**config.mk**
```make
export PLATFORM = ihp-sg13g2
export DESIGN_NAME = buffer_dump
export DESIGN_NICKNAME = d
export VERILOG_FILES = /design/src/rtl/assoc_buffer_pkg.sv /design/src/rtl/settle_timer.sv /design/src/rtl/buffer_dump.sv
export SDC_FILE = /design/constraint.sdc
export NUM_CORES = 1
export LEC_CHECK = 0
export BUFFER_PORTS_ARGS = -buffer_cell sg13g2_buf_2
export CAP_MARGIN = 15
export CORE_AREA = 18 18 81 84
export DETAILED_ROUTE_END_ITERATION = 8
export DIE_AREA = 0 0 99 102
export PLACE_DENSITY_LB_ADDON = 0.25
export SYNTH_ARGS = -nofsm -noshare
export SYNTH_HDL_FRONTEND = slang
export SYNTH_SLANG_ARGS = --single-unit
```
**constraint.sdc**
```tcl
create_clock -name clk -period 1.37 [get_ports clk]
set_input_delay 0.274 -clock clk [delete_from_list [all_inputs] [get_ports clk]]
set_output_delay 0.274 -clock clk [all_outputs]
set_load 0.02 [all_outputs]
```
**src/rtl/assoc_buffer_pkg.sv**
```systemverilog
// Shared definitions for the associative buffer clients: buffer command
// encodings, buffer_dump FSM state codes and the settle counter width helper.
package assoc_buffer_pkg;

  typedef logic [1:0] buf_ctrl_t;

  localparam buf_ctrl_t CTRL_NONE = 2'd0;
  localparam buf_ctrl_t CTRL_LOAD = 2'd1;
  localparam buf_ctrl_t CTRL_INCR = 2'd2;
  localparam buf_ctrl_t CTRL_CLR  = 2'd3;

  typedef logic [1:0] dump_state_t;

  localparam dump_state_t DUMP_IDLE = 2'd0;
  localparam dump_state_t DUMP_WAIT = 2'd1;
  localparam dump_state_t DUMP_EMIT = 2'd2;
  localparam dump_state_t DUMP_DONE = 2'd3;

  // Bits needed to hold SETTLE-1; never less than one.
  function automatic int settle_width(input int settle);
    return (settle > 1) ? $clog2(settle) : 1;
  endfunction

endpackage

```
**src/rtl/settle_timer.sv**
```systemverilog
// Loadable down-counter that parks at zero; terminal is high while the count
// is zero. Used to wait for a buffer lookup to settle after a key change.
module settle_timer #(
  parameter int WIDTH = 1
) (
  input  logic             clk,
  input  logic             async_reset,
  input  logic             load,
  input  logic [WIDTH-1:0] load_value,
  input  logic             enable,
  output logic             terminal
);

  logic [WIDTH-1:0] count_reg;

  always_ff @(posedge clk or posedge async_reset) begin
    if (async_reset) begin
      count_reg <= '0;
    end else if (load) begin
      count_reg <= load_value;
    end else if (enable && (count_reg != '0)) begin
      count_reg <= count_reg - 1'b1;
    end
  end

  assign terminal = (count_reg == '0);

endmodule

```
**src/rtl/buffer_dump.sv**
```systemverilog
// Scans every key of the associative buffer and streams (key, data, hit) beats
// over valid/ready. Optional BUFFER_DUMP_SKIP_INVALID_EN suppresses miss beats.
module buffer_dump
  import assoc_buffer_pkg::*;
#(
  parameter int KEY_SIZE  = 2,
  parameter int DATA_SIZE = 4,
  parameter int SETTLE    = 1
) (
  input  logic                 clk,
  input  logic                 async_reset,
  input  logic                 start,
  input  logic                 abort,
  output logic [1:0]           buf_ctrl,
  output logic [KEY_SIZE-1:0]  buf_key,
  input  logic [DATA_SIZE-1:0] buf_data_out,
  input  logic                 buf_valid,
  output logic                 out_valid,
  input  logic                 out_ready,
  output logic [KEY_SIZE-1:0]  out_key,
  output logic [DATA_SIZE-1:0] out_data,
  output logic                 out_hit,
  output logic                 out_last,
  output logic                 busy,
  output logic                 done
);

  localparam int                 SW          = settle_width(SETTLE);
  localparam logic [SW-1:0]      SETTLE_LOAD = SW'(SETTLE - 1);
  localparam logic [KEY_SIZE-1:0] LAST_KEY   = '1;

  dump_state_t          state_reg, state_next;
  logic [KEY_SIZE-1:0]  key_reg;
  logic                 out_valid_reg;
  logic [KEY_SIZE-1:0]  out_key_reg;
  logic [DATA_SIZE-1:0] out_data_reg;
  logic                 out_hit_reg;
  logic                 out_last_reg;

  logic timer_load;
  logic timer_tc;
  logic sample;
  logic handshake;
  logic is_last;
  logic skip_key;
  logic advance;
  logic begin_scan;

`ifdef BUFFER_DUMP_SKIP_INVALID_EN
  assign skip_key = ~buf_valid;
`else
  assign skip_key = 1'b0;
`endif

  assign begin_scan = (state_reg == DUMP_IDLE) && start;
  assign sample     = (state_reg == DUMP_WAIT) && timer_tc;
  assign handshake  = out_valid_reg && out_ready;
  assign is_last    = (key_reg == LAST_KEY);
  // Moving on to another key: either the beat was taken or the key was skipped.
  assign advance    = ((state_reg == DUMP_EMIT) && handshake) || (sample && skip_key);
  assign timer_load = begin_scan || (advance && !is_last);

  settle_timer #(
    .WIDTH(SW)
  ) u_settle_timer (
    .clk        (clk),
    .async_reset(async_reset),
    .load       (timer_load),
    .load_value (SETTLE_LOAD),
    .enable     (state_reg == DUMP_WAIT),
    .terminal   (timer_tc)
  );

  always_comb begin
    state_next = state_reg;
    case (state_reg)
      DUMP_IDLE: if (start) state_next = DUMP_WAIT;
      DUMP_WAIT: begin
        if (sample) begin
          if (!skip_key)    state_next = DUMP_EMIT;
          else if (is_last) state_next = DUMP_DONE;
          else              state_next = DUMP_WAIT;
        end
      end
      DUMP_EMIT: if (handshake) state_next = is_last ? DUMP_DONE : DUMP_WAIT;
      default:   state_next = DUMP_IDLE;
    endcase
    if (abort) state_next = DUMP_IDLE;
  end

  always_ff @(posedge clk or posedge async_reset) begin
    if (async_reset) begin
      state_reg <= DUMP_IDLE;
      key_reg   <= '0;
    end else begin
      state_reg <= state_next;
      if (!abort) begin
        if (begin_scan) begin
          key_reg <= '0;
        end else if (advance && !is_last) begin
          key_reg <= key_reg + 1'b1;
        end
      end
    end
  end

  always_ff @(posedge clk or posedge async_reset) begin
    if (async_reset) begin
      out_valid_reg <= 1'b0;
      out_key_reg   <= '0;
      out_data_reg  <= '0;
      out_hit_reg   <= 1'b0;
      out_last_reg  <= 1'b0;
    end else begin
      if (sample && !skip_key) begin
        out_key_reg   <= key_reg;
        out_data_reg  <= buf_data_out;
        out_hit_reg   <= buf_valid;
        out_last_reg  <= is_last;
        out_valid_reg <= 1'b1;
      end else if (handshake) begin
        out_valid_reg <= 1'b0;
      end
      // Abort wins over a beat being loaded in the same cycle.
      if (abort) out_valid_reg <= 1'b0;
    end
  end

  assign buf_ctrl  = CTRL_NONE;
  assign buf_key   = key_reg;
  assign out_valid = out_valid_reg;
  assign out_key   = out_key_reg;
  assign out_data  = out_data_reg;
  assign out_hit   = out_hit_reg;
  assign out_last  = out_last_reg;
  assign busy      = (state_reg == DUMP_WAIT) || (state_reg == DUMP_EMIT);
  assign done      = (state_reg == DUMP_DONE);

endmodule

```
# Word-level counts from Yosys, hierarchy flattened
# Index checks and enable logic that the tools add are counted.
# totals
mem_bits_rw	0
elab_cells	47
mem_bits_ro	0
out_inout_bits	15
regBits	14
mem_count	0
latchBits	0
# op_classes
div_mod_pow	0
muxes	13
add_sub_neg	2
mul	0
bitwise_logic	2
n_eq_ne	7
reduce_logical	15
n_shift	0
n_lt_le_gt_ge	0
# op_table
operator	n
2-to-1 mux 2 bit	7
!= test 3 bit (second input constant)	3
== test 2 bit (second input constant)	3
logical AND 1 bit	6
case mux 2 bit (3 select lines)	1
2-to-1 mux 1 bit	5
nonzero test 2 bit	2
AND reduction 3 bit	1
nonzero test 3 bit	1
adder 2 x 1 -> 2 bit (second input constant)	1
== test 2 x 1 -> 1 bit (second input constant)	1
logical NOT 2 bit	1
logical OR 1 bit	2
inverter 1 bit	2
AND reduction 2 bit	1
logical NOT 1 bit	1
subtractor 1 bit (second input constant)	1

# Longest topological paths before layout
# Gate-level depths: netlist of run 1.
# depth
ltp_word	5
depth_mapped	4

# Hierarchy
# Synthesis of run 1 repeated with hierarchy kept, for this count alone.
# unflattened
hier_cells	60
hier_area_um2	1188.4
# modules_own_cells
mod	cells_per_inst	area_per_inst_um2	instances
buffer_dump	54	1103.2	1
settle_timer	6	85.3	1

# Least setup slack after synthesis of run 1
# OpenSTA, ideal clock, no wires.
# synth_timing
kind	reg2reg
startpoint	reg state_reg[0]
endpoint	reg out_key_reg[0] (netlist: out_key[0])
path_stages_with_launch	4
t_required_ps	1248
path_slack_ps	514
arrival_ps	734
path_cell_list	dfrbpq_1 inv_4 nor3_2 mux2_1
# synth_between
elab_chain_len	2
# synth_lines
element	line	source
from (decl)	buffer_dump.sv:32	dump_state_t state_reg, state_next;
from (signal assigned)	buffer_dump.sv:96	state_reg <= state_next;
== test 2 x 1 -> 1 bit	buffer_dump.sv:56	assign sample = (state_reg == DUMP_WAIT) && timer_tc;
logical AND 1 bit	buffer_dump.sv:56	
to (signal assigned)	buffer_dump.sv:116	out_key_reg <= key_reg;
to (decl)	buffer_dump.sv:35	logic [KEY_SIZE-1:0] out_key_reg;
# No other way between the ends.
# A chain may end at the register's enable or synchronous reset.

# Worst setup path after layout of run 1
# layout_timing
startpoint	reg state_reg[0]
endpoint	out busy
# layout_between
elab_chain_len	2
elab_cells_between_ends	3
# layout_lines
element	line	source
== test 2 x 1 -> 1 bit / == test 2 bit (equally long branches)	buffer_dump.sv:136	assign busy = (state_reg == DUMP_WAIT) || (state_reg == DUMP_EMIT);
logical OR 1 bit (*)	buffer_dump.sv:136	
to (decl)	buffer_dump.sv:24	output logic busy,
# Every way passes the cells marked *; elsewhere a longest branch is shown, timed or not.

==> impl_metrics.csv, run 1 <==
group,metric,value,unit
place,hpwl,1726,µm
detailed_routing,routed-via-count,467,
worst_hold_path,hp-class,"in2reg",
cts,clock_latency,180,ps
finish,antennaDiodeCount,0,
sta,final.period_utilization,74.78,%
floorplanning,initial_utilization,30.36,%
sta,final_hold_viol_count,0,
synthesis,synthDominantAreaCellType,"dfrbpq_1",
sta,setup_ws,345.6,ps
finish,fillerInstances,263,
synthesis,synthesis.area,1217,µm²
global_route,initial_antenna_violation_count,0,
floorplanning,placement_rows,17,
place,globalplace.congestion,0.4902,
worst_setup_path,crit_arrival,750,ps
global_route,grt_start_max_net_pins,9,
global_route,total_global_routing_track_utilization,3.025,%
pwr,power.share.sequential,68.4,%
synthesis,synth_cell_types,23,
floorplanning,floorplan.io_pins,25,
floorplanning,fp.dieW,99,µm
worst_setup_path,setup.worst_path.end_class,"output pin",
synthesis,yosysMostFrequentCell,"dfrbpq_1",
floorplanning,chipHeight,102,µm
cts,max-clock-path-buffers,2,
pwr,power_frac_comb,18.9,%
sta,finalSetupTns,0,ps
cts,ctsRootBufferMaster,"buf_2",
worst_setup_path,critPathMaxFanout,8,
synthesis,synth_warn,1,
cts,numClockSinks,14,
sta,slew_viol_final,0,
finish,syn2layout_area_growth,15.65,%
synthesis,netlist_top_cells_area,"dfrbpq_1 56%, mux2_1 13%, buf_16 3.7%",
synthesis,ys_dominant_reg_cell,"dfrbpq_1",
global_route,grt_first_pass_wirelength,3254,µm
place,placement.io_buffers,22,
sta,whs,246.1,ps
sta,post-route-min-period,1024,ps
global_route,overflow,0,
worst_setup_path,crit_chain,"xor2_1 -> buf_2",
run,timing.max_cap.violations,0,
place,placement.setup.worst_slack,403.1,ps
detailed_routing,violation_count_after_the_first_detailed_routing_iteration,41,
detailed_routing,antenna_left,0,
sta,fanout_violations,0,
worst_setup_path,crit_family,"flip-flops",
sta,setup_viol_count_final,0,
synthesis,synth_top_cell_area_share,56.33,%
cts,h-tree-depth,1,
cts,cts_hold_buffers,0,
finish,finalNetCount,94,
detailed_routing,number_of_iterations_in_the_first_detailed_routing_pass,4,
worst_setup_path,worst_ep_required_time,1100,ps
cts,cts_setup_buffers,0,
floorplanning,die_area,10100,µm²
worst_setup_path,worst-path-buf-inv,1,
finish,final_layout_size_suffix_gt1_share,35.37,%
pwr,internal_power,0.7722,mW
worst_setup_path,critPathMaxStageDelay,310,ps
detailed_routing,post_drt_via_cell_ratio,5.695,
outcome,status,"finished, final reports clean",
pwr,post-layout-total-power,0.9757,mW
sta,max-slew-margin-rel,86.80,%
pwr,p_switching,0.2033,mW
pwr,pwr_density_cell,693.0,nW/µm²
pwr,static-leakage-power,167.4,nW
worst_setup_path,critical_path_class,"reg2out",
floorplanning,core-area,4010,µm²
synthesis,postSynthRegisterBits,14,
cts,cts_made_buffers,3,
synthesis,syn_avg_cell_area,21.36,µm²
pwr,power.switching_fraction,20.84,%
finish,largest_register_ff_count,4,
pwr,vdd_ir_drop_max,0.002803,V
cts,clock_tree_from_tritoncts,"done",
sta,grt_setup_unrepaired,"false",
detailed_routing,post-route-drc-count,0,
synthesis,synth.cells.most_frequent,"14 x dfrbpq_1, 9 x mux2_1, 4 x inv_1",
detailed_routing,route.final.wire_length,2127,µm
sta,fmaxAchievable,976.2,MHz
floorplanning,num_tap_cells,0,
cts,clock_transition_at_path_regs,80,ps
worst_setup_path,timing.critical_path.slowest_stage_cell,"dfrbpq_1",
sta,timing_worst_slew_pin_value,330.9,ps
pwr,clockPowerShare,12.7,%
synthesis,synthCells,57,
synthesis,ys_seq_area_share,56.33,%
cts,cts-resized-gates,0,
worst_setup_path,worstSetupStartpointType,"flip-flop",
detailed_routing,routed_wire_length_per_instance,25.94,µm
sta,clock-skew-final,8.343,ps
global_route,via_count_of_the_first_global_routing_pass,528,
[worst reg2reg max path: cells and delay by family (launching register included)]
kind | cells | stage delay (ps)
flops | 1 | 310
simple gates | 1 | 290
mux | 1 | 230
buf+inv | 1 | 50
[path summary, 6_finish.rpt]
path,start,to,slack [ps],depth (start not counted)
hold / removal,abort,out_valid,250,2
hold reg to reg,out_hit,out_hit,330,1
min in group asynchronous,async_reset,state_reg[1],440,2
max in group asynchronous,async_reset,out_hit,720,3
setup / recovery,state_reg[0],busy,350,2
setup reg to reg,state_reg[0],out_hit,370,3
[per-layer routing]
metal   wire (µm)  vias up  track usage (%)  share of wire [%]
Metal3       1193        2            6.355                 56
Metal4         18        0                0               0.85
Metal5          0        -                0                  0
Metal1          -      253                -                  -
Metal2        916      212            5.595                 43
[cell type report]
class / instances / area, µm² / share of cell area (%)
sequential: 14 / 685.8 / 48.71
multi-input combinational: 34 / 431.8 / 30.67
timing repair buffer: 24 / 215.9 / 15.34
inverter: 5 / 32.66 / 2.320
clock buffer: 3 / 27.22 / 1.933
tie: 2 / 14.52 / 1.031
[power by group through the flow]
stage,Clock [mW],Sequential (mW),Combinational (mW)
global placement,0,0.680,0.185
global route,0.146,0.674,0.200
floorplan,0,0.713,0.0827
CTS,0.131,0.667,0.189
finish,0.124,0.667,0.184
detailed placement,0,0.680,0.189
[kinds of logic after synthesis]
group                  Yosys count  share of synthesized area, %
AO/OA/AOI/OAI                    6                         5.663
XOR/XNOR                         1                         1.192
buffers and inverters            8                         7.601
flip-flops                      14                         56.33
multiplexers                     9                         13.41
other                            1                        0.5961
AND/OR/NAND/NOR                 18                         15.20
[placed cells by master, fill, tap and decap left out]
cell type	Yosys	final
a21o_1	1	1
a21oi_1	3	3
a221oi_1	2	2
and2_1	2	2
buf_1	2	1
buf_2	0	26
dfrbpq_1	14	14
inv_1	4	4
inv_4	1	1
mux2_1	9	9
nand2_1	1	1
nand2b_1	3	3
nand2b_2	1	1
nand3b_1	1	1
nor2_1	2	2
nor3_1	3	3
nor3_2	1	1
nor4_1	1	1
or2_1	1	1
or3_1	1	1
or4_1	1	1
tielo	1	2
xor2_1	1	1
[stage by stage]
| step | instances | area (µm²) | util, % |
|---|---|---|---|
| after floorplan | 58 | 1225 | - |
| after global placement | 79 | 1381 | 34.43 |
| after detailed placement | 79 | 1381 | 34.43 |
| after CTS | 82 | 1408 | 35.11 |
| after global routing | 82 | 1408 | 35.11 |
| final | 82 | 1408 | 35.11 |
No activity file was read; power rests on OpenSTA's default activity.
==> run 2, diff against run 1 <==
- clock period: 1.37 -> 1 ns (I/O delays scaled with it)
==> run 2 against run 1 <==
Compared with the run above: setup slack worse by 290 ps; power up 37%; design area increased by 2.3%; global-route usage grew 0.13 points; flip-flop and latch count stayed put.
==> impl_metrics.csv, run 2 (synthesized netlist as in run 1, its figures left out) <==
group,metric,value,unit
detailed_routing,post-route-drc-count,0,
detailed_routing,route.final.wire_length,2185,µm
floorplanning,placement_rows,17,
sta,whs,179.8,ps
global_route,via_count_of_the_first_global_routing_pass,525,
floorplanning,initial_utilization,30.36,%
sta,post-route-min-period,941.4,ps
sta,finalSetupTns,0,ps
cts,cts_hold_buffers,0,
place,globalplace.congestion,0.4896,
finish,layout.cells.most_common_list,"27 x buf_2, 13 x dfrbpq_1, 9 x mux2_1",
detailed_routing,violation_count_after_the_first_detailed_routing_iteration,26,
floorplanning,core-area,4010,µm²
sta,grt_setup_unrepaired,"false",
sta,clock-skew-final,4.025,ps
floorplanning,num_tap_cells,0,
worst_setup_path,setup.worst_path.end_class,"output pin",
sta,fanout_violations,0,
worst_setup_path,critical_path_class,"reg2out",
floorplanning,floorplan.io_pins,25,
worst_setup_path,r2r-end,"out_hit",
worst_setup_path,crit_arrival,740,ps
floorplanning,chipHeight,102,µm
worst_setup_path,critPathMaxStageDelay,310,ps
finish,final_layout_size_suffix_gt1_share,36.05,%
outcome,status,"finished, final reports clean",
worst_setup_path,timing.critical_path.slowest_stage_cell,"dfrbpq_1",
worst_setup_path,crit-reg2reg-launch,"state_reg[0]",
cts,max-clock-path-buffers,2,
finish,register_area,687.7,µm²
cts,clock_tree_from_tritoncts,"done",
global_route,grt_first_pass_wirelength,3391,µm
detailed_routing,number_of_iterations_in_the_first_detailed_routing_pass,2,
sta,final_hold_viol_count,0,
sta,setup_ws,58.57,ps
finish,multi_input_combinational_cell_area,431.8,µm²
finish,largest_register_ff_count,4,
pwr,vdd_ir_drop_max,0.003186,V
cts,cts_made_buffers,3,
place,hpwl,1781,µm
sta,setup_viol_count_final,0,
worst_setup_path,crit_chain,"xor2_1 -> buf_2",
worst_hold_path,whs_endpoint,"state_reg[0]",
cts,clock_transition_at_path_regs,80,ps
worst_setup_path,worstSetupStartpointType,"flip-flop",
pwr,pwr_density_cell,930.6,nW/µm²
pwr,post-layout-total-power,1.341,mW
finish,antennaDiodeCount,0,
detailed_routing,routed-via-count,485,
finish,most_common_cell_after_layout_fill_and_taps_aside,"buf_2",
worst_setup_path,critPathMaxFanout,8,
cts,clock_latency,170,ps
finish,syn2layout_area_growth,18.33,%
worst_setup_path,worstRegToRegCells,4,
place,placement.io_buffers,22,
floorplanning,die_area,10100,µm²
worst_hold_path,hold_path_startpoint,"abort",
sta,fmaxAchievable,1062,MHz
global_route,grt_start_max_net_pins,9,
pwr,static-leakage-power,166.8,nW
detailed_routing,routed_wire_length_per_instance,25.41,µm
sta,slew_viol_final,0,
detailed_routing,post_drt_via_cell_ratio,5.640,
worst_hold_path,hp-class,"in2reg",
worst_setup_path,worst_ep_required_time,800,ps
sta,final.period_utilization,94.14,%
finish,finalNetCount,98,
global_route,total_global_routing_track_utilization,3.150,%
finish,fin_util,35.93,%
global_route,overflow,0,
sta,max-slew-margin-rel,92.04,%
worst_setup_path,rrSetupSlack,110,ps
floorplanning,fp.dieW,99,µm
sta,timing_worst_slew_pin_value,199.5,ps
global_route,initial_antenna_violation_count,0,
cts,ctsRootBufferMaster,"buf_2",
detailed_routing,antenna_left,0,
run,timing.max_cap.violations,0,
cts,h-tree-depth,1,
place,placement.setup.worst_slack,119.3,ps
finish,fillerInstances,262,
worst_hold_path,worstHoldPathCells,2,
cts,numClockSinks,14,
## run 2: changes by cell type in the layout (fill, tap and decap cells not counted), sizes merged
cell / delta
buf: +4
## run 2: layer usage
layer / track usage (%) / wire (µm)
Metal5: 0 / 0
Metal4: 0 / 8
Metal3: 5.574 / 1152
Metal2: 7.146 / 1025
## run 2: layout make-up
type / count / area share, %
flip-flops and latches: 14 / 47.73
multi-input cells: 34 / 29.97
repair buffers: 28 / 17.13
inverters: 5 / 2.267
clock buffers: 3 / 1.889
tie cells: 2 / 1.008
## run 2: worst max-delay path by stage
stage,cells past startpoint,slack (ps),from,end
2_1_floorplan,3,140,state_reg[0],out_key[0]
3_3_place_gp,4,160,state_reg[0],out_data[2]
3_5_place_dp,4,120,state_reg[0],out_data[0]
4_1_cts,3,20,state_reg[1],busy
5_1_grt,2,5,state_reg[0],busy
6_report,2,60,state_reg[0],busy
## run 2: metrics by stage
stage	cell area, µm²	cells
6_report	1441	86
3_3_place_gp	1397	81
4_1_cts	1426	84
3_5_place_dp	1397	81
5_1_grt	1441	86
2_1_floorplan	1225	58
## run 2: critical path: cells and delay by family, from the launching register on
kind | cells | cell delay (ps)
XOR/XNOR | 1 | 150
flip-flops | 1 | 310
buffers and inverters | 1 | 110
## run 2: timing repair
action                                 in CTS  in global routing
resized for setup                           1                  0
setup buffers                               0                  2
pin swaps                                   0                  0
endpoints found under the hold margin       0                  0
setup endpoints to repair                   2                  2
## run 2: report_power, final
group | switching [mW] | internal [mW] | total [mW]
logic | 0.133 | 0.127 | 0.260
clock network | 0.106 | 0.0605 | 0.167
registers | 0.0386 | 0.875 | 0.914
==> run 3, diff against run 2 <==
- BUFFER_PORTS_ARGS: -buffer_cell sg13g2_buf_2 -> not set
- DONT_BUFFER_PORTS: not set -> 1
- TNS_END_PERCENT: not set -> 100
==> run 3 against run 2 <==
Compared with the run above: via count shrank 14%; sequential share of layout area grew 6.8 points; core utilization shrank 4.4 points; critical endpoint unchanged; setup slack gained 11 ps; largest power group unchanged; maximum frequency grew 1.1%; die area is the same.
==> impl_metrics.csv, run 3 (synthesized netlist as in run 1, its figures left out) <==
group,metric,value,unit
floorplanning,die_area,10100,µm²
finish,antennaDiodeCount,0,
cts,cts_hold_buffers,0,
cts,ctsRootBufferMaster,"buf_2",
run,timing.max_cap.violations,0,
finish,syn2layout_area_growth,3.875,%
worst_setup_path,timing.critical_path.slowest_stage_cell,"dfrbpq_2",
cts,clock_latency,180,ps
detailed_routing,routed_wire_length_per_instance,31.38,µm
sta,slew_viol_final,0,
finish,fin_util,31.54,%
floorplanning,floorplan.io_pins,25,
detailed_routing,wl_metal3,1208,µm
cts,cts_made_buffers,3,
cts,numClockSinks,14,
detailed_routing,routed-via-count,418,
detailed_routing,route.final.wire_length,2040,µm
pwr,pwr_density_cell,1012,nW/µm²
floorplanning,chipHeight,102,µm
floorplanning,core-area,4010,µm²
cts,h-tree-depth,1,
finish,fillerInstances,261,
sta,final.period_utilization,93.08,%
detailed_routing,number_of_iterations_in_the_first_detailed_routing_pass,4,
finish,most_common_cell_after_layout_fill_and_taps_aside,"dfrbpq_1",
worst_setup_path,critical_path_class,"reg2out",
floorplanning,fp.dieW,99,µm
cts,max-clock-path-buffers,2,
sta,fmaxAchievable,1074,MHz
place,globalplace.congestion,0.4927,
worst_setup_path,crit_arrival,730,ps
sta,clock-skew-final,9.392,ps
sta,post-route-min-period,930.8,ps
sta,final_hold_viol_count,0,
sta,timing_worst_slew_pin_value,220.9,ps
finish,finalNetCount,77,
pwr,vdd_ir_drop_max,0.003636,V
detailed_routing,violation_count_after_the_first_detailed_routing_iteration,10,
global_route,total_global_routing_track_utilization,3.045,%
floorplanning,num_tap_cells,0,
place,hpwl,1605,µm
floorplanning,placement_rows,17,
global_route,via_count_of_the_first_global_routing_pass,464,
detailed_routing,post_drt_via_cell_ratio,6.431,
detailed_routing,post-route-drc-count,0,
global_route,grt_start_max_net_pins,9,
worst_setup_path,critPathMaxFanout,5,
sta,grt_setup_unrepaired,"false",
finish,number_of_non_filler_instances_in_the_completed_layout,65,
global_route,overflow,0,
worst_setup_path,critPathMaxStageDelay,230,ps
finish,final_layout_size_suffix_gt1_share,15.38,%
worst_setup_path,crit_chain,"buf_1 -> xor2_1",
finish,largest_register_ff_count,4,
worst_hold_path,hp-class,"in2reg",
detailed_routing,wl_metal4,0,µm
worst_setup_path,setup.worst_path.end_class,"output pin",
detailed_routing,antenna_left,0,
cts,clock_transition_at_path_regs,80,ps
sta,finalSetupTns,0,ps
worst_setup_path,worstSetupStartpointType,"flip-flop",
place,placement.io_buffers,0,
cts,clock_tree_from_tritoncts,"done",
detailed_routing,routed_metal2_length,831,µm
place,dp_cells,59,
place,placed_area,1212,µm²
sta,setup_viol_count_final,0,
sta,fanout_violations,0,
global_route,grt_first_pass_wirelength,3240,µm
finish,stdcell_area,1265,µm²
outcome,status,"finished, final reports clean",
sta,max-slew-margin-rel,91.19,%
global_route,initial_antenna_violation_count,0,
pwr,static-leakage-power,177.6,nW
finish,layout.cells.most_common_list,"12 x dfrbpq_1, 9 x mux2_1, 5 x buf_1",
pwr,post-layout-total-power,1.280,mW
worst_setup_path,worst_ep_required_time,800,ps
floorplanning,initial_utilization,30.36,%
==> run 3: cell types whose count changed in the layout (fill, tap and decap cells not counted) <==
cell and change:
buf_1 +1, buf_2 -23, buf_8 +1, dfrbpq_1 -1, dfrbpq_2 +1
==> run 3: where the power goes <==
part	total (mW)	internal, mW	switching [mW]
sequential	0.978	0.876	0.102
combinational	0.129	0.0734	0.0552
clock	0.173	0.0607	0.112
total	1.28	1.01	0.269
==> run 3: repair_timing <==
| item | in CTS | in global routing |
|---|---|---|
| setup buffers | 0 | 3 |
| resized for setup | 1 | 1 |
| endpoints found under the setup margin | 1 | 1 |
| cloned | 0 | 0 |
| pin swaps | 0 | 1 |
==> run 3: layout make-up <==
| class | instances | area (µm²) | area share (%) |
|---|---|---|---|
| sequential | 14 | 689.5 | 54.52 |
| multi-input combinational | 34 | 431.8 | 34.15 |
| timing repair buffer | 7 | 68.95 | 5.452 |
| inverter | 5 | 32.66 | 2.582 |
| clock buffer | 3 | 27.22 | 2.152 |
| tie | 2 | 14.52 | 1.148 |
==> run 3: layer usage <==
layer	GRT usage (%)	vias up	share of wire (%)
Metal1	-	223	-
Metal2	5.689	195	41
Metal3	6.355	0	59
Metal4	0	0	0
Metal5	0	-	0
==> run 3: critical path, delay by kind of cell (launching register included) <==
family	cells	cell delay, ps
flip-flops	1	230
XOR/XNOR	1	230
buffers and inverters	1	100
==> run 3: path summary, 6_finish.rpt <==
kind,to,start,depth (start not counted),slack (ps)
max in group asynchronous,out_hit,async_reset,2,540
hold reg to reg,u_settle_timer.count_reg,state_reg[1],2,330
setup / recovery,busy,state_reg[1],2,70
setup reg to reg,state_reg[1],state_reg[1],3,150
min in group asynchronous,state_reg[0],async_reset,1,330
hold / removal,out_valid,abort,1,60
==> run 3: through the flow <==
step           hold slack (ps)  setup slack, ps
2_1_floorplan            252.7            144.0
3_3_place_gp             256.5            149.3
3_5_place_dp             259.9            122.7
4_1_cts                  55.21            17.35
5_1_grt                  40.35            9.761
6_report                 59.68            69.20
